**config.mk**
```make
export PLATFORM = asap7
export DESIGN_NAME = burst_cycle_counter
export DESIGN_NICKNAME = d
export VERILOG_FILES = /design/src/rtl/burst_cycle_counter.sv
export SDC_FILE = /design/constraint.sdc
export NUM_CORES = 1
export LEC_CHECK = 0
export ABC_CLOCK_PERIOD_IN_PS = 320
export BUFFER_PORTS_ARGS = -buffer_cell BUFx3_ASAP7_75t_R
export CORE_UTILIZATION = 57
export CORNER = BC
export DETAILED_ROUTE_END_ITERATION = 8
export PLACE_DENSITY = 0.81
export SLEW_MARGIN = 0
export SYNTH_ARGS = -nofsm -noshare
export SYNTH_HDL_FRONTEND = slang
export SYNTH_SLANG_ARGS = --single-unit
```
**constraint.sdc**
```tcl
# times in ps, capacitances in fF
create_clock -name Clock -period 320 [get_ports Clock]
set_input_delay 16 -clock Clock [delete_from_list [all_inputs] [get_ports Clock]]
set_output_delay 16 -clock Clock [all_outputs]
set_load 10 [all_outputs]
```
**src/rtl/burst_cycle_counter.sv**
```systemverilog
// Burst cycle counter: counts completed waveform cycles in a burst and
// produces the end-of-burst flag and accumulator run enable.
module burst_cycle_counter #(
    parameter int CNT_W = 24
) (
    input  logic             Clock,
    input  logic             Reset,
    input  logic             Burst_EN,
    input  logic             BAC_Reset,
    input  logic             Cycle_Tick,
    input  logic [CNT_W-1:0] Burst_Count,
    input  logic             Gated_Mode,
    input  logic             Gate_Level,
    output logic             CP_Sum,
    output logic             BAC_Action_EN,
    output logic [CNT_W-1:0] Cycle_Index,
    output logic             Busy
);

    typedef enum logic [1:0] {IDLE, RUN, HOLD, DONE} state_t;

    state_t           state;
    logic [CNT_W-1:0] n_lat;

    // Cycle_Index doubles as the burst cycle count register.
    always_ff @(posedge Clock) begin
        if (Reset) begin
            state         <= IDLE;
            n_lat         <= '0;
            Cycle_Index   <= '0;
            CP_Sum        <= 1'b0;
            BAC_Action_EN <= 1'b0;
            Busy          <= 1'b0;
        end else if (!Burst_EN) begin
            state         <= IDLE;
            CP_Sum        <= 1'b0;
            BAC_Action_EN <= 1'b0;
            Busy          <= 1'b0;
        end else if (BAC_Reset) begin
            // Re-arm from any state; a coincident tick is dropped.
            n_lat       <= Burst_Count;
            Cycle_Index <= '0;
            CP_Sum      <= 1'b0;
            Busy        <= 1'b1;
            if (Gated_Mode && !Gate_Level) begin
                state         <= HOLD;
                BAC_Action_EN <= 1'b0;
            end else begin
                state         <= RUN;
                BAC_Action_EN <= 1'b1;
            end
        end else begin
            case (state)
                RUN: begin
                    if (Cycle_Tick) begin
                        if (Gated_Mode) begin
                            // Gate low lets the current cycle finish first.
                            Cycle_Index <= Cycle_Index + 1'b1;
                            if (!Gate_Level) begin
                                state         <= HOLD;
                                BAC_Action_EN <= 1'b0;
                            end
                        end else if (n_lat != '0 && Cycle_Index == n_lat - 1'b1) begin
                            Cycle_Index   <= n_lat;
                            state         <= DONE;
                            CP_Sum        <= 1'b1;
                            BAC_Action_EN <= 1'b0;
                            Busy          <= 1'b0;
                        end else begin
                            Cycle_Index <= Cycle_Index + 1'b1;
                        end
                    end
                end
                HOLD: begin
                    if (!Gated_Mode || Gate_Level) begin
                        state         <= RUN;
                        BAC_Action_EN <= 1'b1;
                    end
                end
                default: begin
                    // IDLE and DONE wait for BAC_Reset; ticks are ignored.
                end
            endcase
        end
    end

endmodule

```
==> flow_metrics.py, run 1 <==
metrics = {
    "route": {
        "vias": 3620,
        "wl_per_cell_um": 1.705,
        "drc": 0,
        "post_drt_via_cell_ratio": 6.792,
        "drtAntennaViolNets": 0,
        "wirelength_um": 909,
        "first_pass_iters": 3,
        "drt_iter0_drc": 95,
    },
    "final_layout": {
        "nets": 497,
        "num_antenna_cells": 0,
        "final_area_um2": 56.56,
        "layout-drive-gt1-share_pct": 45.61,
        "areaGrowthSynthToFinish_pct": 21.03,
    },
    "yosys": {
        "synth_common_cells": "53 x DFFHQNx1, 46 x NAND2x1, 39 x INVx1, 33 x OA211x2, 30 x AND3x1",
        "synth_top_area_cell": "DFFHQNx1",
        "netlist_area_um2": 46.73,
        "yosys_warnings": 1,
        "synth_area_leaders": "DFFHQNx1 33%, NAND2x1 8.6%, XNOR2x2 8.2%, OA211x2 8.2%, AND3x1 5.6%",
        "syn_inst": 373,
        "syn_nets": 404,
        "yosysSeqAreaShare_pct": 33.07,
        "ys_types": 28,
        "yosys_register_bits": 53,
        "synth-main-ff-cell": "DFFHQNx1",
        "avgSynthCellArea_um2": 0.1253,
        "async_flop_share_pct": 0,
        "synth.most_common_cell": "DFFHQNx1",
        "yosys.area.top_type_share_pct": 33.07,
    },
    "placed_design": {
        "hpwl_um": 689.4,
        "gp_congestion": 0.5538,
        "postPlaceCellArea_um2": 53.30,
        "numPortBuffers": 57,
        "pre_cts_ws_ps": 26.67,
    },
    "timing": {
        "fmax_ghz": 3.390,
        "period_share_pct": 92.18,
        "finalClockSkew_ps": 5.348,
        "setup_slack_ps": 25.03,
        "rsz0062_at_grt": "false",
        "period_minus_slack_ps": 295.0,
        "tns_ps": 0,
        "slew_headroom_pct": 58.68,
        "finalSetupViolations": 0,
        "finalHoldViolCount": 0,
        "slew_violations": 0,
        "tightest_slew_ps": 132.2,
    },
    "floorplan": {
        "dieHeight_um": 11.05,
        "boundaryPins": 58,
        "die_x_um": 11.05,
        "num_rows": 33,
        "core_um2": 80.35,
        "start_util_pct": 58.16,
        "die-area_um2": 122.2,
    },
    "grt": {
        "grt_pass1_vias": 3446,
        "grt-ovfl-total": 0,
        "grt_pass1_wl_mm": 1.488,
        "grtUsageTotal_pct": 9.144,
        "grt_max_degree": 49,
    },
    "min_path": {
        "hold_class": "primary input to flip-flop",
    },
    "clock_network": {
        "clk_pin_slew_ps": 35,
        "cts-root-buf": "BUFx2",
        "numCtsBuffers": 5,
        "postCtsSetupBuffers": 0,
        "clk_path_buf_depth": 2,
        "clock_sinks": 53,
        "clkLatencyLatePin_ps": 44,
        "cts_tree": "built",
        "htree_num_levels": 2,
    },
    "pwr": {
        "pwr-share-comb_pct": 26.4,
        "power.internal_mw": 0.3725,
        "power_frac_seq_pct": 51.4,
        "p_sw_mw": 0.1518,
        "pwr_density_cell_nw_per_um2": 9272,
        "clock_power_share_pct": 22.2,
        "swShare_pct": 28.95,
        "ir_drop_mv": 2.265,
        "p_leak_nw": 38.54,
    },
    "worst_setup_path": {
        "required_ps": 356,
        "cp-end-kind": "flip-flop",
        "cp-start-kind": "flip-flop",
        "cp_common_cell": "AND4x1",
        "cpPeakStageDelay_ps": 53,
        "critPathArrivalTime_ps": 331,
        "path_cells": "AND4x1 -> AND4x1 -> AND4x1 -> XNOR2x2 -> AND4x1 -> AND5x1 -> OA211x2 -> OA21x2",
        "worstPathMaxFanout": 7,
        "path_class": "flip-flop to flip-flop",
        "critPathSlowestCell": "DFFHQNx1",
    },
    "job": {
        "max_cap_violations": 0,
    },
    "run_status": {
        "outcome": "completed",
    },
}
-- power groups by stage --
stage	Clock, mW	Sequential [mW]	Combinational (mW)
after floorplan	0	0.277	0.109
after global placement	0	0.279	0.127
after detailed placement	0	0.279	0.128
after CTS	0.117	0.270	0.136
after global routing	0.122	0.271	0.144
final	0.116	0.270	0.138
-- registers in the layout, summed over array words and instances (netlist names) --
name,count
state,2
n_lat,24
CP_Sum,1
Cycle_Index,24
Busy,1
BAC_Action_EN,1
-- final timing paths --
kind | slack (ps) | depth (start not counted) | from | end
max | 25 | 8 | n_lat[2] | state[1]
min | 0.8 | 3 | Burst_Count[12] | n_lat[12]
max reg2reg | 25 | 8 | n_lat[2] | state[1]
min reg2reg | 45 | 1 | BAC_Action_EN | BAC_Action_EN
-- repair_timing --
action / 4_1_cts / 5_1_grt
hold endpoints to repair: 30 / 6
hold buffers: 30 / 6
gates resized for setup: 0 / 0
setup endpoints to repair: 0 / 0
-- critical path, delay by kind of cell, from the launching register on --
kind            cells  cell delay [ps]
simple gates        5              168
flops               1               53
compound gates      2               43
xor+xnor            1               22
-- logic make-up (layout without fill, tap and decap cells) --
kind of cell    after synthesis  after routing  share of synthesized area [%]
simple gates                162            162                          32.14
compound gates               62             62                          15.23
buf+inv                      59            153                          6.927
flops                        53             53                          33.07
xor+xnor                     36             36                          12.36
fa+ha+maj                     1              1                         0.2808
-- layer usage --
layer | part of all wire [%] | routed length, um | GRT usage (%)
M6 | 0 | 0 | 0
M3 | 50 | 451 | 18.86
M4 | 6.4 | 58 | 2.300
M7 | 0 | 0 | 0
M5 | 3.9 | 35 | 2.901
M2 | 40 | 363 | 20.36
-- metrics by stage --
step	hold WS (ps)	power (mW)	instances	utilization, %
final	0.8161	0.5244	533	70.39
after global routing	0.003123	0.5360	533	70.39
after CTS	0.4780	0.5232	527	69.84
after detailed placement	25.63	0.4073	489	66.34
after global placement	24.83	0.4056	489	66.34
after floorplan	10.73	0.3864	373	-
-- cell usage in the layout (no fill, tap or decap), types with 2 or more instances in the layout --
cell      synthesis  final
AND2x2           15     15
AND3x1           30     30
AND4x1           17     17
AND5x1            5      5
AO21x1           10     10
AOI211x1          3      3
AOI21x1           4      4
BUFx2            19     42
BUFx3             0     69
DFFHQNx1         53     53
INVx1            39     39
NAND2x1          46     46
NAND3x1           2      2
NOR2x1           11     11
NOR3x1            2      2
OA211x2          33     33
OA21x2            5      5
OAI21x1           4      4
OR2x2             9      9
OR3x1            16     16
OR4x1             7      7
OR5x1             2      2
XNOR2x2          24     24
XOR2x2           12     12
-- layout make-up --
class | instances | area (um^2)
repair buffers | 106 | 8.806
clock inverters | 1 | 0.07290
flip-flops and latches | 53 | 15.45
well taps | 66 | 1.925
inverters | 39 | 1.706
fillers | 441 | 23.79
multi-input cells | 261 | 28.04
clock buffers | 7 | 0.5540
(Power assumes the default switching activity.)
==> run 2: changes to the inputs <==
GPL_TIMING_DRIVEN = 0   (was default)
REMOVE_ABC_BUFFERS = 1   (was default)
==> flow_metrics.py, run 2 (synthesis gave the netlist of run 1 again) <==
metrics = {
    "grt": {
        "grtUsageTotal_pct": 9.066,
        "grt_pass1_wl_mm": 1.480,
        "grt_pass1_vias": 3412,
        "grt_max_degree": 31,
        "grt-ovfl-total": 0,
    },
    "pwr": {
        "clock_power_share_pct": 27.7,
        "swShare_pct": 27.39,
        "p_sw_mw": 0.1551,
        "ir_drop_mv": 2.908,
        "pwr_density_cell_nw_per_um2": 9907,
        "p_leak_nw": 39.00,
        "power.internal_mw": 0.4111,
        "power_frac_seq_pct": 48.1,
        "pwr-share-comb_pct": 24.2,
    },
    "final_layout": {
        "multi_input_comb_area_um2": 28.04,
        "final_area_um2": 57.15,
        "instances_no_fill": 533,
        "fill_cells": 435,
        "seqCellArea_um2": 15.50,
        "layout_common_cells": "61 x BUFx3, 50 x DFFHQNx1, 48 x BUFx2, 46 x NAND2x1, 39 x INVx1",
        "largestRegisters": "Cycle_Index: 24 flops, n_lat: 24 flops, state: 2 flops",
        "areaGrowthSynthToFinish_pct": 22.31,
        "layout_commonest_cell": "BUFx3",
        "nets": 497,
        "fin_util_pct": 71.13,
        "layout-drive-gt1-share_pct": 46.25,
        "num_antenna_cells": 0,
    },
    "floorplan": {
        "die-area_um2": 122.2,
        "num_rows": 33,
        "core_um2": 80.35,
        "boundaryPins": 58,
        "dieHeight_um": 11.05,
        "start_util_pct": 58.16,
        "die_x_um": 11.05,
    },
    "timing": {
        "rsz0062_at_grt": "false",
        "tns_ps": 0,
        "fmax_ghz": 3.177,
        "finalSetupViolations": 0,
        "period_share_pct": 98.37,
        "tightest_slew_ps": 128.8,
        "finalClockSkew_ps": 4.991,
        "hold_ws_ps": 1.282,
        "finalHoldViolCount": 0,
        "slew_headroom_pct": 59.76,
        "slew_violations": 0,
        "period_minus_slack_ps": 314.8,
    },
    "clock_network": {
        "cts_tree": "built",
        "clkLatencyLatePin_ps": 44,
        "clk_path_buf_depth": 2,
        "clock_sinks": 53,
        "cts-root-buf": "BUFx2",
        "htree_num_levels": 2,
        "numCtsBuffers": 5,
        "clk_pin_slew_ps": 37,
    },
    "route": {
        "drt_iter0_drc": 45,
        "post_drt_via_cell_ratio": 6.677,
        "drtAntennaViolNets": 0,
        "vias": 3559,
        "dr_wl_m4_um": 77,
        "first_pass_iters": 4,
        "wl_per_cell_um": 1.711,
        "wl_m2_um": 340,
        "wl_m3_um": 468,
        "wirelength_um": 912,
        "drc": 0,
    },
    "worst_setup_path": {
        "cpPeakStageDelay_ps": 57,
        "cp-end-kind": "flip-flop",
        "crit_family": "simple AND/OR/NAND/NOR gates",
        "worstPathMaxFanout": 6,
        "critPathArrivalTime_ps": 351,
        "critPathSlowestCell": "DFFHQNx2",
        "rr_worst_depth": 8,
        "crit_buf_inv": 0,
        "cp-start-kind": "flip-flop",
        "path_class": "flip-flop to flip-flop",
        "required_ps": 357,
        "crit_cells": 8,
        "path_cells": "OR4x1 -> OR3x1 -> OR5x1 -> OR5x1 -> OR4x1 -> OR2x2 -> XNOR2x2 -> AND2x2",
    },
    "placed_design": {
        "gp_congestion": 0.5967,
        "numPortBuffers": 57,
        "postPlaceCellArea_um2": 52.63,
        "hpwl_um": 672.3,
        "placed_cells": 478,
    },
    "run_status": {
        "outcome": "completed",
    },
    "min_path": {
        "min_path_cells": 3,
        "hold_class": "primary input to flip-flop",
    },
    "job": {
        "max_cap_violations": 0,
    },
}
run 2: power by group through the flow:
stage	combinational, mW	sequential [mW]	clock, mW
5_1_grt	0.142	0.273	0.163
6_report	0.137	0.273	0.157
2_1_floorplan	0.103	0.280	0
3_3_place_gp	0.123	0.282	0
4_1_cts	0.134	0.272	0.158
3_5_place_dp	0.124	0.282	0
run 2: path summary, 6_finish.rpt:
kind / startpoint / endpoint / slack, ps
worst max-delay path: Cycle_Index[1] / Cycle_Index[22] / 5
worst min-delay path: Burst_Count[5] / n_lat[5] / 1
worst max register to register: Cycle_Index[1] / Cycle_Index[22] / 5
worst min register to register: BAC_Action_EN / BAC_Action_EN / 43
run 2: what timing repair did:
item / 4_1_cts / 5_1_grt
gates resized for setup: 1 / 2
hold buffers: 34 / 9
hold endpoints to repair: 30 / 9
pin swaps: 0 / 0
setup endpoints to repair: 1 / 2
setup buffers: 0 / 4
run 2: area by class of cell:
type / instances / area share [%]
Clock inverter: 1 / 0.1276
Multi-Input combinational cell: 261 / 49.06
Timing Repair Buffer: 106 / 15.74
Clock buffer: 7 / 1.607
Inverter: 39 / 2.985
Tap cell: 66 / 3.367
Sequential cell: 53 / 27.12
run 2: worst min-delay path, delay by kind of cell:
| family | cells | cell delay (ps) |
|---|---|---|
| AO/OA/AOI/OAI | 1 | 21 |
| buffers and inverters | 2 | 22 |
run 2: stage by stage:
step | total power [mW] | setup WS (ps)
after global routing | 0.5790 | 1.078
after detailed placement | 0.4060 | 0.8392
after CTS | 0.5640 | 2.433
after global placement | 0.4044 | 4.781
final | 0.5662 | 5.209
after floorplan | 0.3826 | 15.94
run 2: metal layers:
metal	part of all wire, %	global-route usage, %
M2	37	18.83
M3	51	19.77
M4	8.4	2.792
M5	2.7	2.457
M6	0	0
M7	0	0
==> run 3: changes to the inputs <==
PLACE_DENSITY = default   (was 0.81)
PLACE_DENSITY_LB_ADDON = 0.05   (was default)
==> flow_metrics.py, run 3 (synthesis gave the netlist of run 1 again) <==
metrics = {
    "run_status": {
        "outcome": "completed",
    },
    "placed_design": {
        "numPortBuffers": 57,
        "gp_congestion": 0.5729,
        "pre_cts_ws_ps": 0.9038,
        "postPlaceCellArea_um2": 52.63,
        "hpwl_um": 655.2,
    },
    "final_layout": {
        "layout_common_cells": "62 x BUFx3, 59 x BUFx2, 49 x DFFHQNx1, 46 x NAND2x1, 39 x INVx1",
        "layout_commonest_cell": "BUFx3",
        "fin_util_pct": 73.11,
        "num_antenna_cells": 0,
        "layout-drive-gt1-share_pct": 47.81,
        "areaGrowthSynthToFinish_pct": 25.71,
        "final_area_um2": 58.74,
        "largestRegisters": "Cycle_Index: 24 flops, n_lat: 24 flops, state: 2 flops",
        "fill_cells": 435,
        "nets": 509,
    },
    "floorplan": {
        "die_x_um": 11.05,
        "start_util_pct": 58.16,
        "core_um2": 80.35,
        "boundaryPins": 58,
        "dieHeight_um": 11.05,
        "die-area_um2": 122.2,
        "num_rows": 33,
    },
    "clock_network": {
        "htree_num_levels": 2,
        "clock_sinks": 53,
        "cts_tree": "built",
        "clkLatencyLatePin_ps": 45,
        "clk_path_buf_depth": 2,
        "numCtsBuffers": 5,
        "cts-root-buf": "BUFx2",
        "clk_pin_slew_ps": 38,
    },
    "route": {
        "drtAntennaViolNets": 0,
        "post_drt_via_cell_ratio": 6.604,
        "wl_m3_um": 440,
        "drt_iter0_drc": 101,
        "vias": 3599,
        "wl_m2_um": 340,
        "first_pass_iters": 3,
        "drc": 0,
        "dr_wl_m4_um": 70,
        "wirelength_um": 887,
        "wl_per_cell_um": 1.628,
    },
    "worst_setup_path": {
        "worstPathMaxFanout": 5,
        "cp-start-kind": "flip-flop",
        "cp-end-kind": "flip-flop",
        "required_ps": 356,
        "path_class": "flip-flop to flip-flop",
        "critPathArrivalTime_ps": 350,
    },
    "job": {
        "max_cap_violations": 0,
    },
    "timing": {
        "slew_headroom_pct": 59.78,
        "fmax_ghz": 3.188,
        "tightest_slew_ps": 128.7,
        "finalClockSkew_ps": 5.096,
        "slew_violations": 0,
        "rsz0062_at_grt": "true",
        "hold_ws_ps": 0.8979,
        "finalHoldViolCount": 0,
        "setup_slack_ps": 6.324,
        "period_minus_slack_ps": 313.7,
        "period_share_pct": 98.02,
        "finalSetupViolations": 0,
    },
    "pwr": {
        "p_leak_nw": 40.46,
        "ir_drop_mv": 3.732,
        "pwr_density_cell_nw_per_um2": 11000,
    },
    "grt": {
        "grt_max_degree": 31,
        "grtUsageTotal_pct": 9.008,
        "grt_pass1_vias": 3360,
        "grt_pass1_wl_mm": 1.478,
        "grt-ovfl-total": 0,
    },
    "min_path": {
        "hold_class": "primary input to flip-flop",
    },
}
run 3: cell types whose count changed in the layout (fill, tap and decap cells not counted):
cell and delta:
BUFx2 +11, BUFx24 +2, BUFx3 +1, BUFx4f -1, DFFHQNx1 -1, DFFHQNx2 +1
INVx3 -1
run 3: path summary, 6_finish.rpt:
path | slack [ps] | depth (start not counted) | start | end
setup / recovery | 6 | 8 | Cycle_Index[6] | Cycle_Index[22]
hold / removal | 0.9 | 3 | Burst_Count[14] | n_lat[14]
setup reg to reg | 6 | 8 | Cycle_Index[6] | Cycle_Index[22]
hold reg to reg | 42 | 1 | BAC_Action_EN | BAC_Action_EN
run 3: stage by stage:
stage / cells / setup TNS (ps) / power [mW]
after floorplan: 353 / 0 / 0.3826
after global placement: 476 / 0 / 0.4053
after detailed placement: 478 / 0 / 0.4064
after CTS: 527 / 0 / 0.6443
after global routing: 545 / -0.8489 / 0.6617
final: 545 / 0 / 0.6461
run 3: where the power goes:
| part | total [mW] | switching [mW] | leakage [nW] | internal [mW] |
|---|---|---|---|---|
| clock | 0.234 | 0.0868 | 1.59 | 0.147 |
| sequential | 0.273 | 0.0136 | 8.84 | 0.259 |
| combinational | 0.140 | 0.0577 | 30.0 | 0.0819 |
| total | 0.646 | 0.158 | 40.5 | 0.488 |
run 3: per-layer routing:
layer  part of all wire, %  track usage, %
M6                       0               0
M2                      38           19.61
M7                       0               0
M4                     7.9           2.694
M3                      50           18.96
M5                     3.9           2.389
run 3: final cells by class:
cell class	instances	area, um^2	area share [%]
tap	66	1.925	3.276
sequential	53	15.51	26.41
timing repair buffer	118	9.885	16.83
inverter	39	1.706	2.904
clock buffer	8	1.677	2.854
multi-input combinational	261	28.04	47.73
run 3: critical path, cell delays in order (launching register included):
cell and delay (ps):
DFFHQNx1 55, OR3x1 30, OR4x1 30, OR5x1 46, OR5x1 46, OR4x1 36, OR2x2 24, XNOR2x2 22
AND2x2 14
run 3: what timing repair did:
item	4_1_cts	5_1_grt
resized for setup	1	3
hold endpoints to repair	30	13
hold buffers	41	13
endpoints found under the setup margin	1	3
setup buffers	0	5
